<file path="src/rtl/sar_result_reader.sv">
// sar_result_reader
// Captures each completed SAR code on the rising edge of conv_done, buffers it
// in a small circular FIFO and ships it MSB-first as a framed serial word
// (SPI mode 0: sclk idles low, data changes on the falling edge).
//
// Ports:
//   clk        system clock, all logic on the rising edge
//   rst_n      asynchronous active-low reset
//   conv_done  conversion-complete level; a 0->1 transition marks a new code
//   code       SAR result, valid in the first cycle conv_done reads 1
//   clr_ovf    synchronous clear of overflow (a same-cycle drop wins)
//   cs_n       frame select, active low (registered)
//   sclk       serial clock, idle low (registered)
//   sdo        serial data, MSB first (registered)
//   fifo_count current FIFO occupancy
//   overflow   sticky flag: a code was dropped because the FIFO was full
module sar_result_reader #(
  parameter int WIDTH   = 12,
  parameter int DEPTH   = 4,
  parameter int CLK_DIV = 2
) (
  input  logic                     clk,
  input  logic                     rst_n,
  input  logic                     conv_done,
  input  logic [WIDTH-1:0]         code,
  input  logic                     clr_ovf,
  output logic                     cs_n,
  output logic                     sclk,
  output logic                     sdo,
  output logic [$clog2(DEPTH):0]   fifo_count,
  output logic                     overflow
);

  localparam int AW = $clog2(DEPTH);
  localparam int CW = AW + 1;
  localparam int DW = (CLK_DIV > 1) ? $clog2(CLK_DIV) : 1;
  localparam int BW = $clog2(WIDTH);

  typedef enum logic [1:0] {
    IDLE  = 2'd0,
    LOAD  = 2'd1,
    SHIFT = 2'd2,
    GAP   = 2'd3
  } state_t;

  logic             conv_done_q_r;
  logic             push_s;
  logic             pop_s;
  logic             full_s;
  logic             empty_s;
  logic             accept_s;
  logic             drop_s;
  logic [WIDTH-1:0] mem_r [DEPTH];
  logic [AW-1:0]    wr_ptr_r;
  logic [AW-1:0]    rd_ptr_r;
  logic [CW-1:0]    count_r;
  logic             overflow_r;

  state_t           state_r, state_nxt_s;
  logic [DW-1:0]    div_cnt_r, div_cnt_nxt_s;
  logic [BW-1:0]    bit_idx_r, bit_idx_nxt_s;
  logic             phase_r, phase_nxt_s;     // 0: sclk low half, 1: sclk high half
  logic [WIDTH-1:0] shift_r, shift_nxt_s;
  logic             cs_n_r, cs_n_nxt_s;
  logic             sclk_r, sclk_nxt_s;
  logic             sdo_r, sdo_nxt_s;

  assign push_s  = conv_done & ~conv_done_q_r;
  assign full_s  = (count_r == CW'(DEPTH));
  assign empty_s = (count_r == {CW{1'b0}});
  // A pop in the same cycle frees the head slot, so the push is taken even when full.
  assign accept_s = push_s & (~full_s | pop_s);
  assign drop_s   = push_s & full_s & ~pop_s;

  // Edge-detect history of conv_done.
  always_ff @(posedge clk or negedge rst_n) begin
    if (!rst_n) begin
      conv_done_q_r <= 1'b0;
    end else begin
      conv_done_q_r <= conv_done;
    end
  end

  // FIFO storage; contents need no reset because count_r gates every read.
  always_ff @(posedge clk) begin
    if (accept_s) begin
      mem_r[wr_ptr_r] <= code;
    end
  end

  // FIFO pointers, occupancy and sticky overflow (a drop beats clr_ovf).
  always_ff @(posedge clk or negedge rst_n) begin
    if (!rst_n) begin
      wr_ptr_r   <= {AW{1'b0}};
      rd_ptr_r   <= {AW{1'b0}};
      count_r    <= {CW{1'b0}};
      overflow_r <= 1'b0;
    end else begin
      if (accept_s) begin
        wr_ptr_r <= wr_ptr_r + AW'(1);
      end
      if (pop_s) begin
        rd_ptr_r <= rd_ptr_r + AW'(1);
      end
      case ({accept_s, pop_s})
        2'b10:   count_r <= count_r + CW'(1);
        2'b01:   count_r <= count_r - CW'(1);
        default: count_r <= count_r;
      endcase
      if (drop_s) begin
        overflow_r <= 1'b1;
      end else if (clr_ovf) begin
        overflow_r <= 1'b0;
      end
    end
  end

  // Transmitter next-state, datapath and output decode.
  always_comb begin
    state_nxt_s   = state_r;
    div_cnt_nxt_s = div_cnt_r;
    bit_idx_nxt_s = bit_idx_r;
    phase_nxt_s   = phase_r;
    shift_nxt_s   = shift_r;
    pop_s         = 1'b0;
    cs_n_nxt_s    = 1'b1;
    sclk_nxt_s    = 1'b0;
    sdo_nxt_s     = 1'b0;
    case (state_r)
      IDLE: begin
        if (!empty_s) begin
          pop_s       = 1'b1;
          shift_nxt_s = mem_r[rd_ptr_r];
          state_nxt_s = LOAD;
        end else begin
          state_nxt_s = IDLE;
        end
      end
      LOAD: begin
        cs_n_nxt_s    = 1'b0;
        sdo_nxt_s     = shift_r[WIDTH-1];
        state_nxt_s   = SHIFT;
        bit_idx_nxt_s = BW'(WIDTH - 1);
        phase_nxt_s   = 1'b0;
        div_cnt_nxt_s = {DW{1'b0}};
      end
      SHIFT: begin
        cs_n_nxt_s = 1'b0;
        sclk_nxt_s = phase_r;
        sdo_nxt_s  = shift_r[WIDTH-1];
        if (div_cnt_r == DW'(CLK_DIV - 1)) begin
          div_cnt_nxt_s = {DW{1'b0}};
          if (!phase_r) begin
            phase_nxt_s = 1'b1;
          end else if (bit_idx_r == {BW{1'b0}}) begin
            phase_nxt_s = 1'b0;
            state_nxt_s = GAP;
          end else begin
            // Shift on high->low so the next bit leaves together with sclk falling.
            phase_nxt_s   = 1'b0;
            bit_idx_nxt_s = bit_idx_r - BW'(1);
            shift_nxt_s   = {shift_r[WIDTH-2:0], 1'b0};
          end
        end else begin
          div_cnt_nxt_s = div_cnt_r + DW'(1);
        end
      end
      GAP: begin
        if (div_cnt_r == DW'(CLK_DIV - 1)) begin
          div_cnt_nxt_s = {DW{1'b0}};
          state_nxt_s   = IDLE;
        end else begin
          div_cnt_nxt_s = div_cnt_r + DW'(1);
        end
      end
      default: begin
        state_nxt_s = IDLE;
      end
    endcase
  end

  // Transmitter state and registered pin drivers.
  always_ff @(posedge clk or negedge rst_n) begin
    if (!rst_n) begin
      state_r   <= IDLE;
      div_cnt_r <= {DW{1'b0}};
      bit_idx_r <= {BW{1'b0}};
      phase_r   <= 1'b0;
      shift_r   <= {WIDTH{1'b0}};
      cs_n_r    <= 1'b1;
      sclk_r    <= 1'b0;
      sdo_r     <= 1'b0;
    end else begin
      state_r   <= state_nxt_s;
      div_cnt_r <= div_cnt_nxt_s;
      bit_idx_r <= bit_idx_nxt_s;
      phase_r   <= phase_nxt_s;
      shift_r   <= shift_nxt_s;
      cs_n_r    <= cs_n_nxt_s;
      sclk_r    <= sclk_nxt_s;
      sdo_r     <= sdo_nxt_s;
    end
  end

  assign cs_n       = cs_n_r;
  assign sclk       = sclk_r;
  assign sdo        = sdo_r;
  assign fifo_count = count_r;
  assign overflow   = overflow_r;

endmodule

</file>
<file path="config.mk">
export PLATFORM = ihp-sg13g2
export DESIGN_NAME = sar_result_reader
export DESIGN_NICKNAME = d
export VERILOG_FILES = /design/src/rtl/sar_result_reader.sv
export SDC_FILE = /design/constraint.sdc
export NUM_CORES = 1
export LEC_CHECK = 0
export ABC_AREA = 1
export BUFFER_PORTS_ARGS = -buffer_cell sg13g2_buf_2
export CAP_MARGIN = 20
export CELL_PAD_IN_SITES_DETAIL_PLACEMENT = 1
export CELL_PAD_IN_SITES_GLOBAL_PLACEMENT = 1
export CORE_ASPECT_RATIO = 0.9
export CORE_UTILIZATION = 25
export CTS_CLUSTER_DIAMETER = 100
export DETAILED_ROUTE_END_ITERATION = 16
export PLACE_DENSITY = 0.48
export SKIP_LAST_GASP = 1
export SYNTH_ARGS = -nofsm -noshare
export SYNTH_HDL_FRONTEND = slang
export SYNTH_SLANG_ARGS = --single-unit
</file>
<file path="constraint.sdc">
create_clock -name clk -period 1.7 [get_ports clk]
set_input_delay 0.255 -clock clk [delete_from_list [all_inputs] [get_ports clk]]
set_output_delay 0.255 -clock clk [all_outputs]
set_load 0.1 [all_outputs]
</file>
==> flow_metrics.py, run 1 <==
metrics = {
    "outcome": {
        "status": "complete, but fails checks",
        "violations": "max-fanout violations",
    },
    "clock_network": {
        "cts_buffer_depth": 2,
        "hold_buffers": 0,
        "root_buffer": "buf_8",
        "cts_max_level": 4,
        "cts.clk_slew.worst_paths_ns": 0.03,
        "ctsResizeCount": 0,
        "tritoncts": "done",
        "clkLatencyLatePin_ns": 0.30,
        "clock_sinks": 80,
        "cts_setup_buffers": 0,
        "cts_buffers": 17,
    },
    "finish": {
        "antenna_cells": 0,
        "final_area_um2": 8550,
        "multi_input_area_um2": 2760,
        "fin_util_pct": 30.1,
        "fill_cells": 2080,
        "nets": 597,
        "area_growth_pct": 17.8,
        "seq_area_um2": 3920,
        "layout-drive-gt1-share_pct": 13.3,
    },
    "setup_path": {
        "critPathLaunch": "state_r[1]",
        "cp.required_ns": 1.88,
        "critPathLaunchType": "register",
        "worstReg2RegStart": "state_r[1]",
        "cp_max_fo": 7,
        "rrSetupSlack_ns": 0.40,
        "critPathKind": "register to register",
        "worstPathArrival_ns": 1.47,
        "rr_worst_depth": 9,
        "end_kind": "register",
        "timing.rr.end": "mem_r[3][6]",
        "crit_end": "mem_r[3][6]",
    },
    "sta": {
        "drv_fanout": 1,
        "report.final.slew_viol_count": 0,
        "fin_setup_tns_ns": 0,
        "setup_viol": 0,
        "rsz0062_at_grt": "false",
        "finClkSkew_ns": 0.00254,
        "period_needed_ns": 1.30,
        "fmax_mhz": 772,
        "fin_crit_sh_pct": 76.2,
        "slew-limit-headroom_pct": 86.6,
        "final_hold_viol_count": 0,
        "tightest_slew_ns": 0.336,
    },
    "yosys": {
        "synth_warnings": 1,
        "synth_cell_types": 26,
        "synth_ff_type": "dfrbpq_1",
        "yosys-top-cells-area": "dfrbpq_1, nand2_1, nand3_1",
        "yosysSeqAreaShare_pct": 54.0,
        "syn_area_per_cell_um2": 15.1,
        "synth_top_area_share_pct": 54.0,
        "synth-seq-cells": 80,
        "synth_cells": 480,
        "synth_top_cell_by_area": "dfrbpq_1",
        "syn_area_um2": 7260,
    },
    "global_routing": {
        "busiest_layer": "Metal2",
        "antenna_found_initial": 0,
        "use_metal2_pct": 11.0,
        "grt_pass1_vias": 3476,
        "grtUsagemetal4_pct": 0,
        "grt_max_degree": 17,
        "grt_usage_pct": 4.91,
        "grtUsagemetal3_pct": 8.81,
        "grt_remaining_overflow": 0,
        "grt_pass1_wl_um": 22800,
    },
    "detailed_routing": {
        "drc": 0,
        "routedWlPerCell_um": 25.1,
        "drtAntennaViolNets": 0,
        "viasPerCell": 5.44,
        "dr_total_vias": 3148,
        "drt_wl_total_um": 14500,
        "drt-pass1-iter-count": 4,
        "drtIter0Drc": 98,
    },
    "floorplanning": {
        "io_pins": 23,
        "chipHeight_um": 197,
        "chipWidth_um": 215,
        "core_area_um2": 28400,
        "start_util_pct": 25.5,
        "n_tap_cell": 0,
        "dieArea_um2": 42200,
        "placementRows": 42,
    },
    "min_path": {
        "worstHoldPathType": "primary input to register",
    },
    "power": {
        "combinationalPowerShare_pct": 27.2,
        "switching_share_pct": 29.4,
        "vdd_drop_max_mv": 31.7,
        "intPower_mw": 5.96,
        "pwr_density_cell_nw_per_um2": 989,
        "sequentialPowerShare_pct": 48.8,
        "pwr-share-clk_pct": 24.0,
        "power.leakage_nw": 1230,
        "p_sw_mw": 2.49,
    },
    "place": {
        "dp_hpwl_um": 10800,
        "finalWeightedCongestion": 0.458,
        "port_buffers": 22,
        "place_area_um2": 7800,
    },
    "flow_run": {
        "cap_viol_max_count": 0,
    },
}
==> logic make-up after synthesis <==
kind of cell / after synthesis / share of synthesized area [%]
and+or+nand+nor: 264 / 30.0
DFF: 80 / 54.0
buffers and inverters: 77 / 7.93
AOI/OAI and AO/OA: 50 / 6.35
xor gates and xnor gates: 8 / 1.60
other: 1 / 0.100
==> layer usage <==
metal | wire length (um) | share of wire, % | vias to the layer above
Metal5 | 0 | 0 | -
Metal2 | 7400 | 51 | 1410
Metal3 | 7070 | 49 | 10
Metal1 | - | - | 1728
Metal4 | 56 | 0.39 | 0
==> cell usage in the layout, fill, tap and decap left out <==
cell / n
a21oi_1: 3
a21oi_2: 1
a22oi_1: 1
and3_1: 1
buf_1: 32
buf_16: 16
buf_2: 25
buf_4: 1
buf_8: 1
dfrbpq_1: 80
inv_1: 52
inv_2: 1
inv_4: 1
nand2_1: 156
nand2_2: 23
nand2b_1: 3
nand3_1: 63
nand4_1: 1
nor2_1: 6
nor2_2: 3
nor2b_1: 3
nor2b_2: 3
nor3_2: 2
o21ai_1: 45
tiehi: 48
xnor2_1: 7
xor2_1: 1
==> per-stage QoR <==
step | cells | setup WS [ns] | hold WS (ns) | total power [mW]
after global placement | 562 | 0.342 | 0.267 | 6.47
after detailed placement | 562 | 0.301 | 0.269 | 6.51
final | 579 | 0.404 | 0.0541 | 8.45
after CTS | 579 | 0.369 | 0.0303 | 8.58
after global routing | 579 | 0.241 | 0.0232 | 9.01
after floorplan | 527 | 0.381 | 0.257 | 5.81
==> worst min path at each step <==
stage                           start       endpoint  slack (ns)  depth (start not counted)
after floorplan           shift_r[11]            sdo        0.26                          1
after global placement    shift_r[11]            sdo        0.27                          1
after detailed placement  shift_r[11]            sdo        0.27                          1
after CTS                   conv_done  conv_done_q_r        0.03                          1
after global routing        conv_done  conv_done_q_r        0.02                          1
final                       conv_done  conv_done_q_r        0.05                          1
==> synth_stat cells (2+ instances only) <==
library cell,instances
nand2b_1,3
buf_2,7
nand2_2,23
nor2b_2,3
o21ai_1,45
inv_1,52
a21oi_1,3
nor2_2,3
buf_1,8
nor3_2,2
buf_4,4
buf_8,4
nor2b_1,3
dfrbpq_1,80
nand2_1,156
nor2_1,6
nand3_1,63
xnor2_1,7
==> sequential cells by signal (all words and copies together) (netlist names), 2 cells and up <==
signal and flops:
rd_ptr_r 2, shift_r 12, wr_ptr_r 2, state_r 2
bit_idx_r 4, mem_r 48, fifo_count 3
==> power groups by stage <==
stage / logic, mW / registers [mW] / clock network [mW]
after floorplan: 1.62 / 4.19 / 0
after detailed placement: 2.34 / 4.17 / 0
after global routing: 2.63 / 4.22 / 2.16
after global placement: 2.32 / 4.16 / 0
final: 2.30 / 4.13 / 2.03
after CTS: 2.35 / 4.15 / 2.08
==> worst max-delay path: stages (launching register included) <==
cell and delay (ns):
dfrbpq_1 0.21, nor2_2 0.11, nor2_2 0.05, nand2_2 0.05, nand2_2 0.10, nor2b_2 0.14, buf_1 0.17, buf_1 0.18
nand3_1 0.11, nand2_1 0.06
==> final cells by class <==
class	count	share of cell area, %
clock buffer	17	8.77
inverter	54	3.52
multi-input combinational	322	32.2
sequential	80	45.9
tie	48	4.08
timing repair buffer	58	5.54
Note: power is estimated with default switching activity, not from simulation.
==> run 2, diff against run 1 <==
--- a/config.mk
+++ b/config.mk
@@ -5,7 +5,7 @@
 export SDC_FILE = /design/constraint.sdc
 export NUM_CORES = 1
 export LEC_CHECK = 0
-export ABC_AREA = 1
+export ABC_AREA = 0
 export BUFFER_PORTS_ARGS = -buffer_cell sg13g2_buf_2
 export CAP_MARGIN = 20
 export CELL_PAD_IN_SITES_DETAIL_PLACEMENT = 1
==> constraint.sdc (replaced) <==
create_clock -name clk -period 1.1 [get_ports clk]
set_input_delay 0.165 -clock clk [delete_from_list [all_inputs] [get_ports clk]]
set_output_delay 0.165 -clock clk [all_outputs]
set_load 0.1 [all_outputs]
==> run 2 against run 1 <==
Net effect: the run still ends with max-fanout violations unresolved; clock power increased by 63%; final cell count decreased by 18%; maximum frequency rose by 21%; largest cell class unchanged.
==> flow_metrics.py, run 2 <==
metrics = {
    "outcome": {
        "status": "complete, but fails checks",
        "violations": "max-fanout violations",
    },
    "yosys": {
        "yosysSeqAreaShare_pct": 56.8,
        "synth_top_cell_by_area": "dfrbpq_1",
        "syn_area_um2": 6900,
        "synth_cell_types": 32,
        "ys_top_cells_by_count": "dfrbpq_1, mux2_1, o21ai_1",
        "syn_area_per_cell_um2": 21.4,
        "synth_top_area_share_pct": 56.8,
        "synth_ff_type": "dfrbpq_1",
        "synth.most_common_cell": "dfrbpq_1",
        "synth_warnings": 1,
        "synth_cells": 322,
        "yosys-top-cells-area": "dfrbpq_1, mux2_1, o21ai_1",
        "synth-seq-cells": 80,
    },
    "global_routing": {
        "grt_usage_pct": 4.37,
        "grt_pass1_vias": 2959,
        "grt_max_degree": 17,
        "grt_remaining_overflow": 0,
        "antenna_found_initial": 0,
        "grt_pass1_wl_um": 19600,
    },
    "floorplanning": {
        "start_util_pct": 25.5,
        "dieArea_um2": 40500,
        "chipWidth_um": 210,
        "core_area_um2": 27100,
        "chipHeight_um": 193,
        "io_pins": 23,
        "placementRows": 41,
        "n_tap_cell": 0,
    },
    "finish": {
        "final_common_cell": "dfrbpq_1",
        "nets": 480,
        "layout-drive-gt1-share_pct": 17.6,
        "area_growth_pct": 28.5,
        "regMostFlops": "mem_r",
        "fill_cells": 1849,
        "fin_cells": 477,
        "antenna_cells": 0,
        "final_area_um2": 8870,
        "largest_reg_flops": 48,
        "final_cell_mix": "dfrbpq_1, mux2_1, buf_1",
        "largestRegisters": "mem_r (48), shift_r (12), bit_idx_r (4)",
    },
    "setup_path": {
        "critical_path.top_delay_family": "simple AND/OR/NAND/NOR gates",
        "worstPathArrival_ns": 1.24,
        "rr_worst_depth": 6,
        "cp.required_ns": 1.28,
        "cpMostUsedCell": "nor4_2",
        "critPathKind": "register to register",
        "rrSetupSlack_ns": 0.03,
        "critPathMaxStageDelay_ns": 0.20,
        "cp_max_fo": 8,
        "critPathLaunch": "state_r[0]",
        "worstReg2RegStart": "state_r[0]",
        "critPathLaunchType": "register",
        "end_kind": "register",
        "critPathBufInv": 2,
        "timing.rr.end": "mem_r[2][9]",
        "path_cells": "nor2_2 -> nor4_2 -> buf_2 -> nor4_2 -> buf_8 -> mux2_1",
        "cpMaxStageDelayCell": "nor4_2",
    },
    "clock_network": {
        "cts_buffers": 17,
        "cts_max_level": 4,
        "clock_sinks": 80,
        "clkLatencyLatePin_ns": 0.30,
        "root_buffer": "buf_8",
        "hold_buffers": 0,
        "cts_buffer_depth": 2,
        "cts.clk_slew.worst_paths_ns": 0.03,
        "tritoncts": "done",
    },
    "sta": {
        "finClkSkew_ns": 0.00325,
        "drv_fanout": 1,
        "final_hold_viol_count": 0,
        "tightest_slew_ns": 0.229,
        "rsz0062_at_grt": "true",
        "slew-limit-headroom_pct": 90.9,
        "report.final.slew_viol_count": 0,
        "fin_crit_sh_pct": 97.0,
        "period_needed_ns": 1.07,
        "fmax_mhz": 937,
        "setup_viol": 0,
    },
    "power": {
        "sequentialPowerShare_pct": 53.2,
        "vdd_drop_max_mv": 9.38,
        "p_sw_mw": 1.97,
        "intPower_mw": 8.49,
        "total_power_mw": 10.5,
        "power.leakage_nw": 1170,
        "pwr-share-clk_pct": 31.6,
        "switching_share_pct": 18.8,
        "combinationalPowerShare_pct": 15.2,
        "pwr_density_cell_nw_per_um2": 1180,
    },
    "flow_run": {
        "cap_viol_max_count": 0,
    },
    "detailed_routing": {
        "drtAntennaViolNets": 0,
        "dr_total_vias": 2646,
        "drtIter0Drc": 83,
        "drt-pass1-iter-count": 4,
        "drt_wl_total_um": 12500,
        "routedWlPerCell_um": 26.2,
        "viasPerCell": 5.55,
        "drc": 0,
    },
    "min_path": {
        "whs_path_depth": 2,
        "hp-start": "conv_done",
        "worstHoldPathType": "primary input to register",
        "min_to": "conv_done_q_r",
    },
    "place": {
        "dp_hpwl_um": 9260,
        "place_area_um2": 7850,
        "port_buffers": 22,
        "place_inst": 430,
        "finalWeightedCongestion": 0.456,
    },
}
-- run 2: metal layers --
metal / vias up / routed length (um) / GRT usage [%]
Metal4: 0 / 13 / 0
Metal3: 6 / 5880 / 7.46
Metal1: 1453 / - / -
Metal5: - / 0 / 0
Metal2: 1187 / 6590 / 10.4
-- run 2: logic make-up after synthesis --
kind of cell,synth area share (%)
XOR/XNOR,1.26
flip-flops,56.8
buffers and inverters,4.78
AND/OR/NAND/NOR,12.4
multiplexers,16.3
AO/OA/AOI/OAI,8.33
other,0.105
-- run 2: how the worst max path moves through the flow --
stage              endpoint  slack, ns  cells after the start
5_1_grt         mem_r[2][3]      -0.06                      6
4_1_cts         mem_r[3][2]      -0.01                      5
2_1_floorplan   shift_r[11]      -0.06                      5
6_report        mem_r[2][9]       0.03                      6
3_3_place_gp   mem_r[2][11]       0.03                      6
3_5_place_dp    mem_r[1][6]      -0.01                      6
-- run 2: repair_timing --
action / 4_1_cts / 5_1_grt
gates resized for setup: 4 / 9
setup buffers: 3 / 15
pin swaps: 3 / 3
setup endpoints to repair: 27 / 51
-- run 2: cell type report --
class | count | area (um2) | area share, %
inverter | 13 | 76.2 | 0.859
sequential | 80 | 3930 | 44.3
timing repair buffer | 93 | 1000 | 11.3
tie | 48 | 348 | 3.93
multi-input combinational | 211 | 2660 | 30.0
clock buffer | 32 | 858 | 9.67
-- run 2: power groups by stage --
| stage | logic, mW | clock network [mW] | registers, mW |
|---|---|---|---|
| after floorplan | 1.05 | 0 | 5.66 |
| after CTS | 1.52 | 3.39 | 5.60 |
| after global routing | 1.74 | 3.50 | 5.66 |
| final | 1.59 | 3.30 | 5.57 |
| after global placement | 1.50 | 0 | 5.61 |
| after detailed placement | 1.51 | 0 | 5.63 |
-- run 2: through the flow --
stage	hold slack, ns	setup TNS, ns	worst slack [ns]	utilization [%]
3_5_place_dp	0.267	-0.0787	-0.0146	29.0
5_1_grt	0.0232	-1.31	-0.0554	32.8
4_1_cts	0.0218	-0.0321	-0.0114	32.2
3_3_place_gp	0.266	0	0.0286	29.0
6_report	0.0438	0	0.0333	32.8
2_1_floorplan	0.197	-2.57	-0.0619	-
-- run 2: worst register-to-register path, stage delays in order (launching register included) --
cell,delay [ns]
dfrbpq_2,0.19
nor2_2,0.09
nor4_2,0.06
buf_2,0.10
nor4_2,0.20
buf_8,0.15
mux2_1,0.16
==> run 3, diff against run 2 <==
--- a/config.mk
+++ b/config.mk
@@ -6,7 +6,6 @@
 export NUM_CORES = 1
 export LEC_CHECK = 0
 export ABC_AREA = 0
-export BUFFER_PORTS_ARGS = -buffer_cell sg13g2_buf_2
 export CAP_MARGIN = 20
 export CELL_PAD_IN_SITES_DETAIL_PLACEMENT = 1
 export CELL_PAD_IN_SITES_GLOBAL_PLACEMENT = 1
@@ -14,7 +13,8 @@
 export CORE_UTILIZATION = 25
 export CTS_CLUSTER_DIAMETER = 100
 export DETAILED_ROUTE_END_ITERATION = 16
-export PLACE_DENSITY = 0.48
+export DONT_BUFFER_PORTS = 1
+export PLACE_DENSITY = 0.47
 export SKIP_LAST_GASP = 1
 export SYNTH_ARGS = -nofsm -noshare
 export SYNTH_HDL_FRONTEND = slang
==> run 3 against run 2 <==
Net effect: the run still ends with max-fanout violations unresolved; routed wire length rose by 2.8%; hold slack worse by 0.019 ns; critical path depth increased by 1; cell area shrank 0.12%; clock-buffer cell count unchanged; sequential cell count did not move; non-clock buffer count down 21; combinational power barely moved; clock power rose by 1%; clock skew grew 0.0034 ns; utilization about the same.
==> flow_metrics.py, run 3 (same netlist as run 2, synthesis figures left out) <==
metrics = {
    "outcome": {
        "status": "complete, but fails checks",
        "violations": "max-fanout violations",
    },
    "global_routing": {
        "grt_pass1_vias": 2974,
        "grt_usage_pct": 4.59,
        "grt_max_degree": 33,
        "grt_pass1_wl_um": 20100,
        "antenna_found_initial": 0,
        "grt_remaining_overflow": 0,
    },
    "setup_path": {
        "cp_max_fo": 7,
        "critPathLaunchType": "register",
        "cp.required_ns": 1.28,
        "worstPathArrival_ns": 1.24,
        "end_kind": "register",
        "critPathKind": "register to register",
    },
    "place": {
        "port_buffers": 0,
        "place_area_um2": 7670,
        "finalWeightedCongestion": 0.450,
        "pre_cts_ws_ns": 0.0139,
        "dp_hpwl_um": 9210,
    },
    "sta": {
        "tightest_slew_ns": 0.421,
        "fmax_mhz": 949,
        "slew-limit-headroom_pct": 83.2,
        "setup_viol": 0,
        "period_needed_ns": 1.05,
        "fin_crit_sh_pct": 95.8,
        "report.final.slew_viol_count": 0,
        "setup_slack_ns": 0.0461,
        "timing.hold.ws_ns": 0.0251,
        "finClkSkew_ns": 0.00663,
        "rsz0062_at_grt": "true",
        "drv_fanout": 2,
        "final_hold_viol_count": 0,
    },
    "detailed_routing": {
        "wl_metal4_um": 68,
        "drc": 0,
        "drt_wl_total_um": 12800,
        "routedWlPerCell_um": 28.1,
        "drtAntennaViolNets": 0,
        "dr_total_vias": 2640,
        "drt-pass1-iter-count": 3,
        "wl_metal3_um": 6280,
        "viasPerCell": 5.79,
        "wl_metal2_um": 6480,
        "drtIter0Drc": 116,
    },
    "clock_network": {
        "cts_buffers": 17,
        "root_buffer": "buf_8",
        "cts.clk_slew.worst_paths_ns": 0.03,
        "cts_max_level": 4,
        "cts_buffer_depth": 2,
        "clock_sinks": 80,
        "clkLatencyLatePin_ns": 0.30,
        "tritoncts": "done",
    },
    "floorplanning": {
        "dieArea_um2": 40500,
        "start_util_pct": 25.5,
        "io_pins": 23,
        "n_tap_cell": 0,
        "core_area_um2": 27100,
        "placementRows": 41,
        "chipWidth_um": 210,
        "chipHeight_um": 193,
    },
    "finish": {
        "final_area_um2": 8860,
        "nets": 459,
        "area_growth_pct": 28.4,
        "largestRegisters": "mem_r (48), shift_r (12), bit_idx_r (4)",
        "regMostFlops": "mem_r",
        "largest_reg_flops": 48,
        "layout-drive-gt1-share_pct": 14.9,
        "final_common_cell": "dfrbpq_1",
        "antenna_cells": 0,
        "final_cell_mix": "dfrbpq_1, mux2_1, tiehi",
    },
    "power": {
        "total_power_mw": 10.5,
        "power.leakage_nw": 1170,
        "vdd_drop_max_mv": 5.96,
        "pwr_density_cell_nw_per_um2": 1180,
    },
    "min_path": {
        "worstHoldPathType": "primary input to register",
    },
    "flow_run": {
        "cap_viol_max_count": 0,
    },
}
-- run 3: area by class of cell --
cell class / count / area (um2)
Fill cell: 1839 / 18200
Sequential cell: 80 / 3930
Multi-Input combinational cell: 211 / 2670
Timing Repair Buffer: 72 / 985
Clock buffer: 32 / 858
Tie cell: 48 / 348
Inverter: 13 / 76.2
-- run 3: path summary, 6_finish.rpt --
kind                                   from       endpoint  slack, ns  cells past startpoint
min in group asynchronous             rst_n   bit_idx_r[1]       0.08                      1
worst max-delay path             state_r[0]   mem_r[1][10]       0.05                      7
worst min register to register  shift_r[11]            sdo       0.29                      1
max in group asynchronous             rst_n  conv_done_q_r       0.99                      1
worst min-delay path                clr_ovf       overflow       0.03                      3
worst max register to register   state_r[0]   mem_r[1][10]       0.05                      7
-- run 3: repair_timing --
action,in CTS,in global routing
gates resized for setup,0,10
setup buffers,0,6
hold buffers,13,1
setup endpoints to repair,0,51
hold endpoints to repair,81,32
-- run 3: report_power, final --
| group | internal [mW] | total [mW] | switching [mW] |
|---|---|---|---|
| logic | 0.954 | 1.56 | 0.602 |
| clock network | 2.33 | 3.34 | 1.01 |
| registers | 5.22 | 5.58 | 0.360 |
| total | 8.51 | 10.5 | 1.97 |
-- run 3: routing by layer --
metal | share of wire [%] | GRT usage, % | up-vias
Metal1 | - | - | 1409
Metal2 | 51 | 10.5 | 1220
Metal3 | 49 | 8.13 | 11
Metal4 | 0.53 | 0 | 0
Metal5 | 0 | 0 | -
-- run 3: metrics by stage --
stage | instances | TNS (ns) | util [%]
2_1_floorplan | 369 | -2.57 | -
3_3_place_gp | 405 | 0 | 28.3
3_5_place_dp | 405 | 0 | 28.3
4_1_cts | 450 | 0 | 32.3
5_1_grt | 456 | -0.0724 | 32.7
6_report | 456 | 0 | 32.7
-- run 3: worst max-delay path, stage by stage, from the launching register on --
cell and delay, ns:
dfrbpq_2 0.19, nor2_2 0.08, nor4_2 0.05, buf_8 0.09, nor4_2 0.15, buf_8 0.13, buf_2 0.09, mux2_1 0.15
